--- config.mk ---
export PLATFORM = asap7
export DESIGN_NAME = display_scan_controller_flat
export DESIGN_NICKNAME = d
export VERILOG_FILES = /design/src/rtl/display_scan_controller_if.sv /design/src/rtl/display_scan_controller.sv /design/src/flat_wrapper.sv
export SDC_FILE = /design/constraint.sdc
export NUM_CORES = 1
export LEC_CHECK = 0
export BUFFER_PORTS_ARGS = -buffer_cell BUFx2_ASAP7_75t_R
export CAP_MARGIN = 40
export CORE_UTILIZATION = 40
export CORNER = WC
export CTS_BUF_LIST = BUFx4_ASAP7_75t_R BUFx8_ASAP7_75t_R BUFx16f_ASAP7_75t_R
export DETAILED_ROUTE_END_ITERATION = 8
export GPL_TIMING_DRIVEN = 1
export SYNTH_ARGS = -nofsm -noshare
export SYNTH_HDL_FRONTEND = slang
export SYNTH_SLANG_ARGS = --single-unit
--- constraint.sdc ---
# times in ps, capacitances in fF
create_clock -name clk -period 790 [get_ports clk]
set_input_delay 79 -clock clk [delete_from_list [all_inputs] [get_ports clk]]
set_output_delay 79 -clock clk [all_outputs]
set_load 1 [all_outputs]
--- src/rtl/display_scan_controller_if.sv ---
// Bundle of the scan controller's external signals: run control, buffer-swap handshake,
// display-memory read port and the LED panel connector.
//   master : the scan controller (drives memory address, flip, swap_ack and panel pins)
//   slave  : the environment (drives enable, swap_req and memory read data)
interface display_scan_controller_if #(
  parameter int unsigned rows    = 8,
  parameter int unsigned columns = 32,
  parameter int unsigned width   = 24
);
  localparam int unsigned RowW = $clog2(rows);
  localparam int unsigned ColW = $clog2(columns);

  logic              enable;
  logic              swap_req;
  logic              swap_ack;
  logic              flip;
  logic [RowW-1:0]   orow;
  logic [ColW-1:0]   ocol;
  logic [width-1:0]  mem_o;
  logic              panel_r;
  logic              panel_g;
  logic              panel_b;
  logic              panel_clk;
  logic              panel_lat;
  logic              panel_oe_n;
  logic [RowW-1:0]   panel_addr;

  modport master (
    input  enable, swap_req, mem_o,
    output swap_ack, flip, orow, ocol,
    output panel_r, panel_g, panel_b, panel_clk, panel_lat, panel_oe_n, panel_addr
  );

  modport slave (
    output enable, swap_req, mem_o,
    input  swap_ack, flip, orow, ocol,
    input  panel_r, panel_g, panel_b, panel_clk, panel_lat, panel_oe_n, panel_addr
  );
endinterface

--- src/rtl/display_scan_controller.sv ---
// Scans the read half of a double-buffered display memory and drives a single-line LED panel
// using binary-coded modulation over per-colour bit planes. Owns the memory flip select and
// swaps buffers only at a frame boundary (or while idle), so no torn frame is ever shown.
// Ports:
//   clk, rst  : system clock, asynchronous active-high reset
//   bus       : display_scan_controller_if.master
//               enable/swap_req/swap_ack, flip/orow/ocol/mem_o (memory),
//               panel_r/g/b, panel_clk, panel_lat, panel_oe_n, panel_addr (panel)
// All bus outputs are registered.
module display_scan_controller #(
  parameter int unsigned rows    = 8,
  parameter int unsigned columns = 32,
  parameter int unsigned width   = 24,
  parameter int unsigned bpc     = 8,
  parameter int unsigned oe_base = 4
) (
  input  logic                       clk,
  input  logic                       rst,
  display_scan_controller_if.master  bus
);

  localparam int unsigned RowW    = $clog2(rows);
  localparam int unsigned ColW    = $clog2(columns);
  localparam int unsigned PlaneW  = $clog2(bpc);
  localparam int unsigned SlotW   = $clog2(columns + 1);
  localparam int unsigned DispMax = oe_base << (bpc - 1);
  localparam int unsigned DispW   = $clog2(DispMax + 1);

  typedef enum logic [2:0] {StIdle, StShift, StBlank, StLatch, StDisplay} state_e;

  state_e             state_q;
  logic [RowW-1:0]    row_q;
  logic [PlaneW-1:0]  plane_q;
  logic [SlotW-1:0]   slot_q;     // 0..columns; the extra slot flushes the last column
  logic               phase_q;    // 0 = first clk of a slot, 1 = second
  logic [ColW-1:0]    ocol_q;
  logic [RowW-1:0]    orow_q;
  logic [DispW-1:0]   dcnt_q;
  logic               flip_q;
  logic               ack_q;
  logic               req_seen_q; // request already honoured; wait for it to drop
  logic               pr_q, pg_q, pb_q;
  logic               pclk_q, lat_q, oe_n_q;
  logic [RowW-1:0]    addr_q;

  logic [bpc-1:0]     r_bits, g_bits, b_bits;
  logic               plane_last, row_last, swap_ok;
  logic [PlaneW-1:0]  plane_nxt;
  logic [RowW-1:0]    row_nxt;

  assign r_bits = bus.mem_o[2*bpc +: bpc];
  assign g_bits = bus.mem_o[bpc +: bpc];
  assign b_bits = bus.mem_o[0 +: bpc];

  always_comb begin
    plane_last = (plane_q == PlaneW'(bpc - 1));
    row_last   = (row_q == RowW'(rows - 1));
    plane_nxt  = plane_last ? '0 : plane_q + 1'b1;
    row_nxt    = row_q;
    if (plane_last) begin
      row_nxt = row_last ? '0 : row_q + 1'b1;
    end
    swap_ok = bus.swap_req && !req_seen_q;
  end

  always_ff @(posedge clk or posedge rst) begin
    if (rst) begin
      state_q    <= StIdle;
      row_q      <= '0;
      plane_q    <= '0;
      slot_q     <= '0;
      phase_q    <= 1'b0;
      ocol_q     <= '0;
      orow_q     <= '0;
      dcnt_q     <= '0;
      flip_q     <= 1'b0;
      ack_q      <= 1'b0;
      req_seen_q <= 1'b0;
      pr_q       <= 1'b0;
      pg_q       <= 1'b0;
      pb_q       <= 1'b0;
      pclk_q     <= 1'b0;
      lat_q      <= 1'b0;
      oe_n_q     <= 1'b1;
      addr_q     <= '0;
    end else begin
      ack_q <= 1'b0;
      if (!bus.swap_req) begin
        req_seen_q <= 1'b0;
      end

      unique case (state_q)
        StIdle: begin
          oe_n_q <= 1'b1;
          if (swap_ok) begin
            flip_q     <= ~flip_q;
            ack_q      <= 1'b1;
            req_seen_q <= 1'b1;
          end
          if (bus.enable) begin
            state_q <= StShift;
            row_q   <= '0;
            plane_q <= '0;
            orow_q  <= '0;
            slot_q  <= '0;
            phase_q <= 1'b0;
            ocol_q  <= '0;
            pclk_q  <= 1'b0;
          end
        end

        StShift: begin
          if (!phase_q) begin
            phase_q <= 1'b1;
            // mem_o now holds the previous slot's column regardless of memory read phase
            if (slot_q != '0) begin
              pclk_q <= 1'b1;
              pr_q   <= r_bits[plane_q];
              pg_q   <= g_bits[plane_q];
              pb_q   <= b_bits[plane_q];
            end
          end else begin
            phase_q <= 1'b0;
            pclk_q  <= 1'b0;
            if (slot_q == SlotW'(columns)) begin
              state_q <= StBlank;
            end else begin
              slot_q <= slot_q + 1'b1;
              if (slot_q < SlotW'(columns - 1)) begin
                ocol_q <= ocol_q + 1'b1;
              end
            end
          end
        end

        StBlank: begin
          addr_q  <= row_q;
          lat_q   <= 1'b1;
          state_q <= StLatch;
        end

        StLatch: begin
          lat_q   <= 1'b0;
          oe_n_q  <= 1'b0;
          dcnt_q  <= DispW'((oe_base << plane_q) - 1);
          state_q <= StDisplay;
        end

        StDisplay: begin
          if (dcnt_q == '0) begin
            oe_n_q <= 1'b1;
            if (plane_last && row_last && swap_ok) begin
              flip_q     <= ~flip_q;
              ack_q      <= 1'b1;
              req_seen_q <= 1'b1;
            end
            if (!bus.enable) begin
              state_q <= StIdle;
              row_q   <= '0;
              plane_q <= '0;
            end else begin
              state_q <= StShift;
              row_q   <= row_nxt;
              plane_q <= plane_nxt;
              orow_q  <= row_nxt;
              slot_q  <= '0;
              phase_q <= 1'b0;
              ocol_q  <= '0;
            end
          end else begin
            dcnt_q <= dcnt_q - 1'b1;
          end
        end

        default: state_q <= StIdle;
      endcase
    end
  end

  assign bus.swap_ack   = ack_q;
  assign bus.flip       = flip_q;
  assign bus.orow       = orow_q;
  assign bus.ocol       = ocol_q;
  assign bus.panel_r    = pr_q;
  assign bus.panel_g    = pg_q;
  assign bus.panel_b    = pb_q;
  assign bus.panel_clk  = pclk_q;
  assign bus.panel_lat  = lat_q;
  assign bus.panel_oe_n = oe_n_q;
  assign bus.panel_addr = addr_q;

endmodule

--- src/flat_wrapper.sv ---
// flat-port wrapper written by rule: the top's interface ports become plain ports
module display_scan_controller_flat 
#(
  parameter int unsigned rows    = 8,
  parameter int unsigned columns = 32,
  parameter int unsigned width   = 24,
  parameter int unsigned bpc     = 8,
  parameter int unsigned oe_base = 4
)
  (clk, rst, bus_enable, bus_swap_req, bus_mem_o, bus_swap_ack, bus_flip, bus_orow, bus_ocol, bus_panel_r, bus_panel_g, bus_panel_b, bus_panel_clk, bus_panel_lat, bus_panel_oe_n, bus_panel_addr);
  display_scan_controller_if #(.rows(rows), .columns(columns), .width(width)) bus_i ();
  input  logic clk;
  input  logic rst;
  input wire logic [$bits(bus_i.enable)-1:0] bus_enable;
  input wire logic [$bits(bus_i.swap_req)-1:0] bus_swap_req;
  input wire logic [$bits(bus_i.mem_o)-1:0] bus_mem_o;
  output wire logic [$bits(bus_i.swap_ack)-1:0] bus_swap_ack;
  output wire logic [$bits(bus_i.flip)-1:0] bus_flip;
  output wire logic [$bits(bus_i.orow)-1:0] bus_orow;
  output wire logic [$bits(bus_i.ocol)-1:0] bus_ocol;
  output wire logic [$bits(bus_i.panel_r)-1:0] bus_panel_r;
  output wire logic [$bits(bus_i.panel_g)-1:0] bus_panel_g;
  output wire logic [$bits(bus_i.panel_b)-1:0] bus_panel_b;
  output wire logic [$bits(bus_i.panel_clk)-1:0] bus_panel_clk;
  output wire logic [$bits(bus_i.panel_lat)-1:0] bus_panel_lat;
  output wire logic [$bits(bus_i.panel_oe_n)-1:0] bus_panel_oe_n;
  output wire logic [$bits(bus_i.panel_addr)-1:0] bus_panel_addr;
  assign bus_i.enable = bus_enable;
  assign bus_i.swap_req = bus_swap_req;
  assign bus_i.mem_o = bus_mem_o;
  assign bus_swap_ack = bus_i.swap_ack;
  assign bus_flip = bus_i.flip;
  assign bus_orow = bus_i.orow;
  assign bus_ocol = bus_i.ocol;
  assign bus_panel_r = bus_i.panel_r;
  assign bus_panel_g = bus_i.panel_g;
  assign bus_panel_b = bus_i.panel_b;
  assign bus_panel_clk = bus_i.panel_clk;
  assign bus_panel_lat = bus_i.panel_lat;
  assign bus_panel_oe_n = bus_i.panel_oe_n;
  assign bus_panel_addr = bus_i.panel_addr;
  display_scan_controller #(.rows(rows), .columns(columns), .width(width), .bpc(bpc), .oe_base(oe_base)) u_core (.clk(clk), .rst(rst), .bus(bus_i));
endmodule
After elaboration in Yosys (flattened, before gate mapping)
Index checks and enable logic that the tools add are counted.
{"block": "word_totals", "register_bits": 46, "output_inout_bits": 19, "elab_cells": 133}
{"block": "classes", "addsub": 6, "order_cmp": 2, "eq_ne": 18, "shifts": 1, "mux": 62, "bitwise": 2, "reduce_logical": 24}
{"cell": "3-bit two-way mux", "count": 14}
{"cell": "5-bit two-way mux", "count": 5}
{"cell": "6-bit two-way mux", "count": 4}
{"cell": "1-bit two-way mux", "count": 21}
{"cell": "10-bit case mux with 2 select lines", "count": 1}
{"cell": "10-bit by 1-bit subtractor with 10-bit output, second input constant", "count": 2}
{"cell": "3-bit case mux with 2 select lines", "count": 3}
{"cell": "6-bit case mux with 3 select lines", "count": 1}
{"cell": "4-bit AND reduction", "count": 4}
{"cell": "3-bit case mux with 5 select lines", "count": 1}
{"cell": "5-bit case mux with 3 select lines", "count": 1}
{"cell": "2-bit by 1-bit != test with 1-bit output, second input constant", "count": 6}
{"cell": "10-bit logical NOT", "count": 1}
{"cell": "10-bit two-way mux", "count": 1}
{"cell": "1-bit case mux with 2 select lines", "count": 5}
{"cell": "3-bit by 3-bit left shift with 10-bit output, first input constant", "count": 1}
{"cell": "1-bit binary-select mux with 3-bit select", "count": 3}
{"cell": "3-bit == test, second input constant", "count": 3}
{"cell": "3-bit AND reduction", "count": 3}
{"cell": "2-bit != test, second input constant", "count": 4}
{"cell": "2-bit nonzero test", "count": 4}
{"cell": "3-bit by 1-bit adder with 3-bit output, second input constant", "count": 2}
{"cell": "6-bit by 1-bit adder with 6-bit output, second input constant", "count": 1}
{"cell": "3-bit by 2-bit == test with 1-bit output, second input constant", "count": 2}
{"cell": "other kinds (15)", "count": 22}

Depth between registers and ports, before layout
Gate-level depths: netlist of the first run.
{"block": "logic_depth", "ltp_word": 6, "depth_mapped": 8, "ltp_nobuf": 7}

Worst setup path before layout of the first run
Ideal clock, no wire load.
{"block": "synth_path", "kind": "flip-flop to flip-flop", "from": "reg u_core.plane_q[0]", "to": "reg u_core.flip_q (netlist: u_core.bus.flip)", "setup_time_ps": 38.8, "arrival_time_ps": 391.6, "required_ps": 751.2, "slack_ps": 359.7, "path_stages_with_launch": 8, "path_cell_list": "DFFASRHQNx1 -> OR3x2 -> OR2x6 -> NOR2x2 -> AND5x1 -> AO21x2 -> BUFx6f -> XNOR2x1"}
{"block": "synth_between", "elab_chain_len": 5}
{"item": "start: declaration", "line_no": "display_scan_controller.sv:33", "source": "logic [PlaneW-1:0] plane_q;"}
{"item": "start signal: assignment", "line_no": "display_scan_controller.sv:164", "source": "plane_q <= plane_nxt;"}
{"item": "3-bit == test", "line_no": "display_scan_controller.sv:56", "source": "plane_last = (plane_q == PlaneW'(bpc - 1));"}
{"item": "1-bit logical AND (2 in a row)", "line_no": "display_scan_controller.sv:152", "source": "if (plane_last && row_last && swap_ok) begin"}
{"item": "2-bit by 1-bit != test with 1-bit output (no source line)"}
{"item": "4-bit AND reduction (no source line)"}
{"item": "end signal: assignment", "line_no": "display_scan_controller.sv:96", "source": "flip_q <= ~flip_q;"}
{"item": "end signal: assignment", "line_no": "display_scan_controller.sv:153", "source": "flip_q <= ~flip_q;"}
{"item": "end: declaration", "line_no": "display_scan_controller.sv:39", "source": "logic flip_q;"}
No other way between the ends.
A chain may end at the register's enable or synchronous reset.

Worst setup path in the final report of the first run
{"block": "layout_path", "from": "reg u_core.state_q[0]", "to": "reg u_core.ocol_q[1] (netlist: u_core.bus.ocol[1])"}
{"block": "layout_between", "elab_chain_len": 3}
{"item": "start: declaration", "line_no": "display_scan_controller.sv:31", "source": "state_e state_q;"}
{"item": "start signal: assignment", "line_no": "display_scan_controller.sv:68", "source": "state_q <= StIdle;"}
{"item": "start signal: assignment", "line_no": "display_scan_controller.sv:101", "source": "state_q <= StShift;"}
{"item": "start signal: assignment", "line_no": "display_scan_controller.sv:126", "source": "state_q <= StBlank;"}
{"item": "3-bit by 1-bit == test with 1-bit output (tied with other cells)", "line_no": "display_scan_controller.sv:92", "source": "unique case (state_q)"}
{"item": "2-bit != test (no source line) (tied with other cells)"}
{"item": "5-bit AND reduction (no source line)"}
{"item": "end signal: assignment", "line_no": "display_scan_controller.sv:130", "source": "ocol_q <= ocol_q + 1'b1;"}
{"item": "end: declaration", "line_no": "display_scan_controller.sv:36", "source": "logic [ColW-1:0] ocol_q;"}
Several ways; a longest one is shown, not always the timed one.

==> results.py, run 1 <==
metrics = {
    "setup_path": {
        "slowest_delay_ps": 150,
        "rrSetupSlack_ps": 257,
        "crit_fanout": 13,
        "cp-start-kind": "register",
        "critical_path.cell_chain": "INVx1 -> AND3x1 -> AO32x1 -> AND3x1 -> AND3x1 -> OR2x2",
        "cp_common_cell": "AND3x1",
        "worstSetupPathType": "reg2reg",
        "worstReg2RegStart": "u_core.state_q[0]",
        "r2r-end": "u_core.bus.ocol[1]",
        "critPathRequiredTime_ps": 846,
        "reg2reg_depth": 6,
        "end_kind": "register",
        "slowest_stage": "DFFASRHQNx1",
        "crit_arrival_ps": 589,
    },
    "routing": {
        "num_vias": 3171,
        "wl_um": 858,
        "post_drt_wl_per_cell_um": 1.76,
        "route.detailed.drc": 0,
        "routed_via_density": 6.50,
        "drtIter0Drc": 78,
        "drtPass1Iterations": 4,
        "ant_nets": 0,
    },
    "placed_design": {
        "gp_congestion": 0.528,
        "io_buffers": 46,
        "post-dp-hpwl_um": 656,
    },
    "power_and_ir_drop": {
        "swShare_pct": 38.6,
        "p_comb_share_pct": 45.3,
        "p_clk_share_pct": 14.0,
        "p_switching_uw": 85.4,
        "p_leak_nw": 544,
        "p_seq_share_pct": 40.8,
        "total_power_uw": 221,
        "p_per_area_nw_per_um2": 4390,
        "intPower_uw": 135,
        "worst_ir_drop_vdd_uv": 2000,
    },
    "cts": {
        "clk_pin_slew_ps": 41,
        "ctsHtreeMaxLevel": 2,
        "clk_path_buf_depth": 2,
        "cts_sinks": 46,
        "cts_resized": 0,
        "cts_tree": "built",
        "cts_setup_buffers": 0,
        "cts_inserted_buffers": 5,
        "cts_root_buf": "BUFx4",
        "clock_latency_ps": 83,
        "hold_buffers": 0,
    },
    "floorplanning": {
        "pin_count": 47,
        "die_h_um": 12.4,
        "row_count": 38,
        "die_area_um2": 154,
        "coreArea_um2": 106,
        "start_util_pct": 40.8,
        "fp.dieW_um": 12.4,
    },
    "grt": {
        "grt_max_degree": 33,
        "grtUsageTotal_pct": 7.02,
        "grt_pass1_vias": 2984,
        "grt_pass1_wl_um": 1400,
        "grt_overflow": 0,
    },
    "sta": {
        "slew_viol_final": 0,
        "tightest_slew_ps": 248,
        "setup_viol": 0,
        "tns_ps": 0,
        "finalHoldViolations": 0,
        "min_period_ps": 533,
        "slew_headroom_pct": 22.4,
        "rsz0062_at_grt": "false",
        "finalCritPeriodShare_pct": 67.5,
        "fmax_ghz": 1.88,
        "skew_ps": 5.73,
    },
    "layout": {
        "n_antenna_cell": 0,
        "syn_to_final_growth_pct": 16.5,
        "fin_nets": 439,
        "final_cell_mix": "BUFx2, DFFASRHQNx1, TIEHIx1, INVx1, AO21x1",
        "fillCellCount": 583,
        "layout_commonest_cell": "BUFx2",
        "drive_gt1_share_pct": 33.0,
    },
    "synth": {
        "ys.flop_type": "DFFASRHQNx1",
        "syn_inst": 326,
        "yosysWarnings": 1,
        "synthArstFlopShare_pct": 100,
        "synth_seq_area_share_pct": 40.4,
        "post_synth.cell_area_avg_um2": 0.133,
        "yosys.cell_types.count": 42,
        "synth-seq-cells": 46,
        "synth_area_um2": 43.2,
    },
    "hold_path": {
        "holdPathStages": 2,
        "min_from": "bus_swap_req",
        "holdCritPathClass": "in2reg",
        "whs_endpoint": "u_core.req_seen_q",
    },
    "run_status": {
        "status": "finished clean",
    },
    "job": {
        "max_cap_violations": 0,
    },
}
[metrics by stage]
stage                     instance area, µm²  util, %  hold slack (ps)  worst slack, ps  instances
after CTS                               50.3     47.6             25.8              260        488
after global placement                  49.5     46.8             82.7              271        480
after floorplan                         45.2        -             80.0              360        371
after detailed placement                49.5     46.8             84.5              267        480
after global routing                    50.3     47.6             22.6              235        488
final                                   50.3     47.6             26.0              257        488
[kinds of logic after synthesis]
kind of cell | synth area share (%)
buffers and inverters | 7.80
AOI/OAI and AO/OA | 23.8
other | 0.101
xor gates and xnor gates | 2.26
DFF | 40.4
and+or+nand+nor | 25.7
[cell usage after synthesis, types with 5 or more instances]
master       instances  area, µm²
BUFx2               11      0.802
DFFASRHQNx1         46       17.4
OR4x1                5      0.510
AOI21x1             10       1.17
OR2x2                6      0.525
OA211x2              8      0.933
AND3x1              23       2.01
INVx1               42       1.84
OR3x1               15       1.31
NOR2x1              10      0.875
OAI21x1              9       1.05
AO21x1              33       2.89
OA21x2              22       2.25
AND2x2              23       2.01
NAND2x1             20       1.75
[flip-flops by register name (all words and copies together) (netlist names)]
| register | flops |
|---|---|
| u_core.dcnt_q | 10 |
| u_core.slot_q | 6 |
| u_core.bus.ocol | 5 |
| u_core.bus.orow | 3 |
| u_core.bus.panel_addr | 3 |
| u_core.plane_q | 3 |
| u_core.row_q | 3 |
| u_core.state_q | 3 |
| u_core.bus.flip | 1 |
| u_core.bus.panel_b | 1 |
| u_core.bus.panel_clk | 1 |
| u_core.bus.panel_g | 1 |
| u_core.bus.panel_lat | 1 |
| u_core.bus.panel_oe_n | 1 |
| u_core.bus.panel_r | 1 |
| u_core.bus.swap_ack | 1 |
| u_core.phase_q | 1 |
| u_core.req_seen_q | 1 |
[how the worst max path moves through the flow]
stage                            startpoint                  to  slack, ps  depth (start not counted)
after floorplan           u_core.plane_q[0]     u_core.bus.flip        360                          7
after global placement    u_core.plane_q[1]     u_core.bus.flip        271                          6
after detailed placement  u_core.plane_q[1]     u_core.bus.flip        267                          6
after CTS                 u_core.state_q[0]  u_core.bus.ocol[1]        260                          6
after global routing      u_core.state_q[0]  u_core.bus.ocol[1]        235                          6
final                     u_core.state_q[0]  u_core.bus.ocol[1]        257                          6
[metal layers]
| layer | wire (µm) | GRT usage, % | up-vias |
|---|---|---|---|
| M5 | 26 | 1.71 | 0 |
| M2 | 336 | 16.5 | 1760 |
| M3 | 430 | 14.0 | 139 |
| M1 | - | - | 1237 |
| M4 | 65 | 2.13 | 35 |
| M7 | 0 | 0 | - |
| M6 | 0 | 0 | 0 |
[layout make-up]
class	instances	area, µm²	share of cell area (%)
inverters	44	2.00	3.97
clock inverters	2	0.146	0.290
flip-flops and latches	46	17.4	34.6
clock buffers	6	0.685	1.36
repair buffers	48	3.50	6.95
multi-input cells	220	22.4	44.4
tie cells	46	2.01	4.00
well taps	76	2.22	4.40
[power by group through the flow]
stage | clock network [mW] | registers (mW) | logic [mW]
floorplan | 0 | 0.0877 | 0.0845
global placement | 0 | 0.0913 | 0.100
detailed placement | 0 | 0.0916 | 0.100
CTS | 0.0315 | 0.0902 | 0.101
global route | 0.0332 | 0.0918 | 0.106
finish | 0.0309 | 0.0901 | 0.100
[worst max-delay path, delay by kind of cell (launching register included)]
kind | cells | cell delay (ps)
AOI/OAI and AO/OA | 1 | 77
and+or+nand+nor | 4 | 226
buffers and inverters | 1 | 51
DFF | 1 | 150
Power figures use the tool's default switching activity.
==> inputs of run 2 (changes only) <==
Clock period 790 ps to 510 ps, I/O delays scaled along.
==> results.py, run 2 (synthesized netlist as in run 1, its figures left out) <==
metrics = {
    "hold_path": {
        "holdCritPathClass": "in2async",
    },
    "layout": {
        "drive_gt1_share_pct": 34.4,
        "n_antenna_cell": 0,
        "final_cell_count_no_fill": 497,
        "syn_to_final_growth_pct": 18.0,
        "multi_input_area_um2": 22.4,
        "layout_commonest_cell": "BUFx2",
        "fin_nets": 448,
        "top_register": "u_core.dcnt_q",
        "ff_latch_area_um2": 17.4,
        "design_area_um2": 51.0,
        "fillCellCount": 628,
        "final_cell_mix": "BUFx2, DFFASRHQNx1, TIEHIx1, INVx1, AO21x1",
        "largest_reg_flops": 10,
    },
    "placed_design": {
        "dp.cells": 488,
        "gp_congestion": 0.522,
        "post-dp-hpwl_um": 660,
        "placed_area_um2": 50.1,
        "io_buffers": 46,
    },
    "routing": {
        "num_vias": 3124,
        "post_drt_wl_per_cell_um": 1.70,
        "drtPass1Iterations": 2,
        "wl_um": 847,
        "wl_m3_um": 429,
        "drtIter0Drc": 79,
        "route.detailed.drc": 0,
        "ant_nets": 0,
        "wl_m2_um": 333,
        "wl_m4_um": 59,
        "routed_via_density": 6.29,
    },
    "run_status": {
        "status": "finished clean",
    },
    "power_and_ir_drop": {
        "p_leak_nw": 557,
        "worst_ir_drop_vdd_uv": 3220,
        "p_per_area_nw_per_um2": 6690,
    },
    "setup_path": {
        "end_kind": "register",
        "worstSetupPathType": "reg2reg",
        "crit_fanout": 11,
        "critPathRequiredTime_ps": 567,
        "cp-start-kind": "register",
        "crit_arrival_ps": 517,
    },
    "cts": {
        "cts_setup_buffers": 0,
        "cts_inserted_buffers": 5,
        "clk_path_buf_depth": 2,
        "ctsHtreeMaxLevel": 2,
        "clk_pin_slew_ps": 41,
        "cts_sinks": 46,
        "clock_latency_ps": 84,
        "cts_root_buf": "BUFx4",
        "cts_tree": "built",
    },
    "floorplanning": {
        "fp.dieW_um": 12.4,
        "coreArea_um2": 106,
        "die_area_um2": 154,
        "die_h_um": 12.4,
        "start_util_pct": 40.8,
        "row_count": 38,
        "pin_count": 47,
    },
    "grt": {
        "grtUsageTotal_pct": 6.93,
        "grt_pass1_wl_um": 1380,
        "use_m4_pct": 2.21,
        "use_m3_pct": 14.6,
        "use_m2_pct": 15.4,
        "grt_pass1_vias": 3018,
        "gr-max-usage-layer": "M2",
        "grt_overflow": 0,
        "grt_max_degree": 31,
    },
    "sta": {
        "tightest_slew_ps": 212,
        "tns_ps": 0,
        "setup_viol": 0,
        "fmax_ghz": 2.17,
        "slew_headroom_pct": 33.7,
        "rsz0062_at_grt": "false",
        "finalCritPeriodShare_pct": 90.2,
        "finalHoldViolations": 0,
        "skew_ps": 5.95,
        "slew_viol_final": 0,
        "min_period_ps": 460,
    },
    "job": {
        "max_cap_violations": 0,
    },
}
==> run 2: critical path: stages, from the launching register on <==
cell,delay [ps]
DFFASRHQNx1,140
AND2x2,64
AND2x2,55
OR4x1,65
OA21x2,30
XOR2x2,48
AO21x2,29
==> run 2: path summary, 6_finish.rpt <==
path	from	endpoint	slack, ps	cells after the start
min reg2reg	u_core.bus.panel_clk	u_core.bus.panel_clk	83	1
max in group asynchronous	rst	u_core.bus.panel_addr[0]	358	3
max	u_core.state_q[0]	u_core.dcnt_q[5]	50	6
max reg2reg	u_core.state_q[0]	u_core.dcnt_q[5]	50	6
min	rst	u_core.bus.panel_b	11	2
min in group clk	bus_swap_req	u_core.req_seen_q	21	3
==> run 2: final cells by class <==
class	count	area share (%)
Clock inverter	3	0.486
Tie cell	46	3.95
Clock buffer	5	1.00
Multi-Input combinational cell	220	43.9
Tap cell	76	4.35
Timing Repair Buffer	57	8.21
Inverter	44	3.92
Sequential cell	46	34.2
==> run 2: per-stage QoR <==
step	hold WS [ps]	setup slack (ps)	util [%]	total power, mW
floorplan	61.6	79.7	-	0.266
global placement	83.2	62.7	47.4	0.297
detailed placement	85.6	56.6	47.4	0.299
CTS	12.2	51.1	48.2	0.343
global route	12.6	38.5	48.2	0.356
finish	10.7	49.9	48.2	0.341
==> run 2: power breakdown <==
group | internal (mW) | total, mW | switching, mW
Sequential | 0.109 | 0.139 | 0.0300
Clock | 0.0162 | 0.0451 | 0.0289
Combinational | 0.0810 | 0.157 | 0.0752
==> run 2: repair_timing <==
item,CTS,global route
hold buffers,1,0
setup endpoints to repair,0,0
endpoints found under the hold margin,1,0
gates resized for setup,0,0
==> run 2: per-layer routing <==
layer | up-vias | share of wire, %
M1 | 1255 | -
M2 | 1699 | 39
M3 | 139 | 51
M4 | 31 | 7.0
M5 | 0 | 3.1
M6 | 0 | 0
M7 | - | 0
==> inputs of run 3 (changes only) <==
Clock period 510 ps to 530 ps, I/O delays scaled along.
==> results.py, run 3 (synthesized netlist as in run 1, its figures left out) <==
metrics = {
    "layout": {
        "fin_util_pct": 48.1,
        "design_area_um2": 50.9,
        "final_cell_mix": "BUFx2, DFFASRHQNx1, TIEHIx1, INVx1, AO21x1",
        "largest_reg_flops": 10,
        "layout_commonest_cell": "BUFx2",
        "fin_nets": 448,
        "fillCellCount": 627,
        "drive_gt1_share_pct": 34.4,
        "n_antenna_cell": 0,
        "syn_to_final_growth_pct": 17.9,
        "top_register": "u_core.dcnt_q",
    },
    "setup_path": {
        "crit_arrival_ps": 516,
        "end_kind": "register",
        "critPathRequiredTime_ps": 587,
        "r2r-end": "u_core.dcnt_q[8]",
        "slowest_stage": "DFFASRHQNx1",
        "critical_path.cell_chain": "BUFx2 -> INVx1 -> OR3x1 -> OA21x2 -> AND3x1 -> XNOR2x2 -> AO21x1",
        "cp-start-kind": "register",
        "reg2reg_depth": 7,
        "rrSetupSlack_ps": 71,
        "crit_fanout": 15,
        "slowest_delay_ps": 106,
        "worstReg2RegStart": "u_core.plane_q[1]",
        "worstSetupPathType": "reg2reg",
    },
    "grt": {
        "grt_pass1_vias": 3063,
        "grt_max_degree": 31,
        "grt_pass1_wl_um": 1420,
        "grt_overflow": 0,
        "grtUsageTotal_pct": 7.11,
    },
    "routing": {
        "drtPass1Iterations": 3,
        "routed_via_density": 6.38,
        "num_vias": 3171,
        "post_drt_wl_per_cell_um": 1.70,
        "wl_um": 847,
        "route.detailed.drc": 0,
        "ant_nets": 0,
        "drtIter0Drc": 82,
    },
    "placed_design": {
        "post-dp-hpwl_um": 661,
        "io_buffers": 46,
        "placed_area_um2": 50.1,
        "place_ws_ps": 77.9,
        "gp_congestion": 0.534,
    },
    "sta": {
        "setup_viol": 0,
        "fmax_ghz": 2.18,
        "skew_ps": 6.46,
        "slew_viol_final": 0,
        "slew_headroom_pct": 33.9,
        "finalHoldViolations": 0,
        "tns_ps": 0,
        "finalCritPeriodShare_pct": 86.6,
        "min_period_ps": 459,
        "tightest_slew_ps": 211,
        "fin_ws_ps": 70.9,
        "rsz0062_at_grt": "false",
    },
    "cts": {
        "cts_setup_buffers": 0,
        "cts_tree": "built",
        "clk_path_buf_depth": 2,
        "cts_sinks": 46,
        "clk_pin_slew_ps": 43,
        "cts_root_buf": "BUFx4",
        "cts_inserted_buffers": 5,
        "ctsHtreeMaxLevel": 2,
        "clock_latency_ps": 85,
        "cts_resized": 0,
    },
    "power_and_ir_drop": {
        "p_leak_nw": 556,
        "worst_ir_drop_vdd_uv": 3050,
        "p_per_area_nw_per_um2": 6440,
        "total_power_uw": 328,
    },
    "job": {
        "max_cap_violations": 0,
    },
    "floorplanning": {
        "row_count": 38,
        "start_util_pct": 40.8,
        "fp.dieW_um": 12.4,
        "coreArea_um2": 106,
        "die_area_um2": 154,
        "pin_count": 47,
        "die_h_um": 12.4,
    },
    "run_status": {
        "status": "finished clean",
    },
    "hold_path": {
        "holdCritPathClass": "in2async",
    },
}
==> run 3: cell count changes in the layout (fill, tap and decap cells not counted) <==
| cell | delta |
|---|---|
| INVx6 | +1 |
| INVx4 | -2 |
| INVx2 | +1 |
| BUFx2 | +1 |
| BUFx3 | -1 |
==> run 3: how the worst max path moves through the flow <==
| stage | from | to | slack, ps | cells after the start |
|---|---|---|---|---|
| 3_3_place_gp | u_core.state_q[0] | u_core.bus.ocol[1] | 83 | 6 |
| 2_1_floorplan | u_core.plane_q[0] | u_core.bus.flip | 100 | 7 |
| 4_1_cts | u_core.plane_q[1] | u_core.dcnt_q[8] | 71 | 7 |
| 6_report | u_core.plane_q[1] | u_core.dcnt_q[8] | 71 | 7 |
| 5_1_grt | u_core.plane_q[1] | u_core.dcnt_q[8] | 51 | 7 |
| 3_5_place_dp | u_core.state_q[0] | u_core.bus.ocol[1] | 78 | 6 |
==> run 3: metal layers <==
metal / routed length, µm / part of all wire, % / vias up / track usage (%)
M7: 0 / 0 / - / 0
M6: 0 / 0 / 0 / 0
M5: 29 / 3.4 / 0 / 1.96
M4: 64 / 7.6 / 30 / 2.29
M3: 423 / 50 / 151 / 14.5
M2: 329 / 39 / 1735 / 16.1
M1: - / - / 1255 / -
==> run 3: area by class of cell <==
| type | count | area, µm² | share of cell area [%] |
|---|---|---|---|
| inverters | 44 | 2.00 | 3.92 |
| well taps | 76 | 2.22 | 4.35 |
| clock inverters | 3 | 0.248 | 0.487 |
| tie cells | 46 | 2.01 | 3.95 |
| multi-input cells | 220 | 22.4 | 43.9 |
| clock buffers | 5 | 0.510 | 1.00 |
| flip-flops and latches | 46 | 17.4 | 34.2 |
| repair buffers | 57 | 4.17 | 8.19 |
==> run 3: per-stage QoR <==
stage	instances	hold WS, ps
6_report	497	10.1
5_1_grt	497	13.2
4_1_cts	497	12.0
3_5_place_dp	488	84.1
3_3_place_gp	488	83.0
2_1_floorplan	371	63.6
==> run 3: timing repair <==
action	4_1_cts	5_1_grt
endpoints found under the setup margin	0	0
hold endpoints to repair	1	0
hold buffers	1	0
==> run 3: where the power goes <==
group / internal, mW / switching [mW]
Sequential: 0.105 / 0.0286
Combinational: 0.0778 / 0.0724
Clock: 0.0156 / 0.0279
==> run 3: critical path, delay by kind of cell, from the launching register on <==
kind	cells	cell delay, ps
flops	1	106
compound gates	2	70
simple gates	2	85
xor+xnor	1	42
buf+inv	2	126
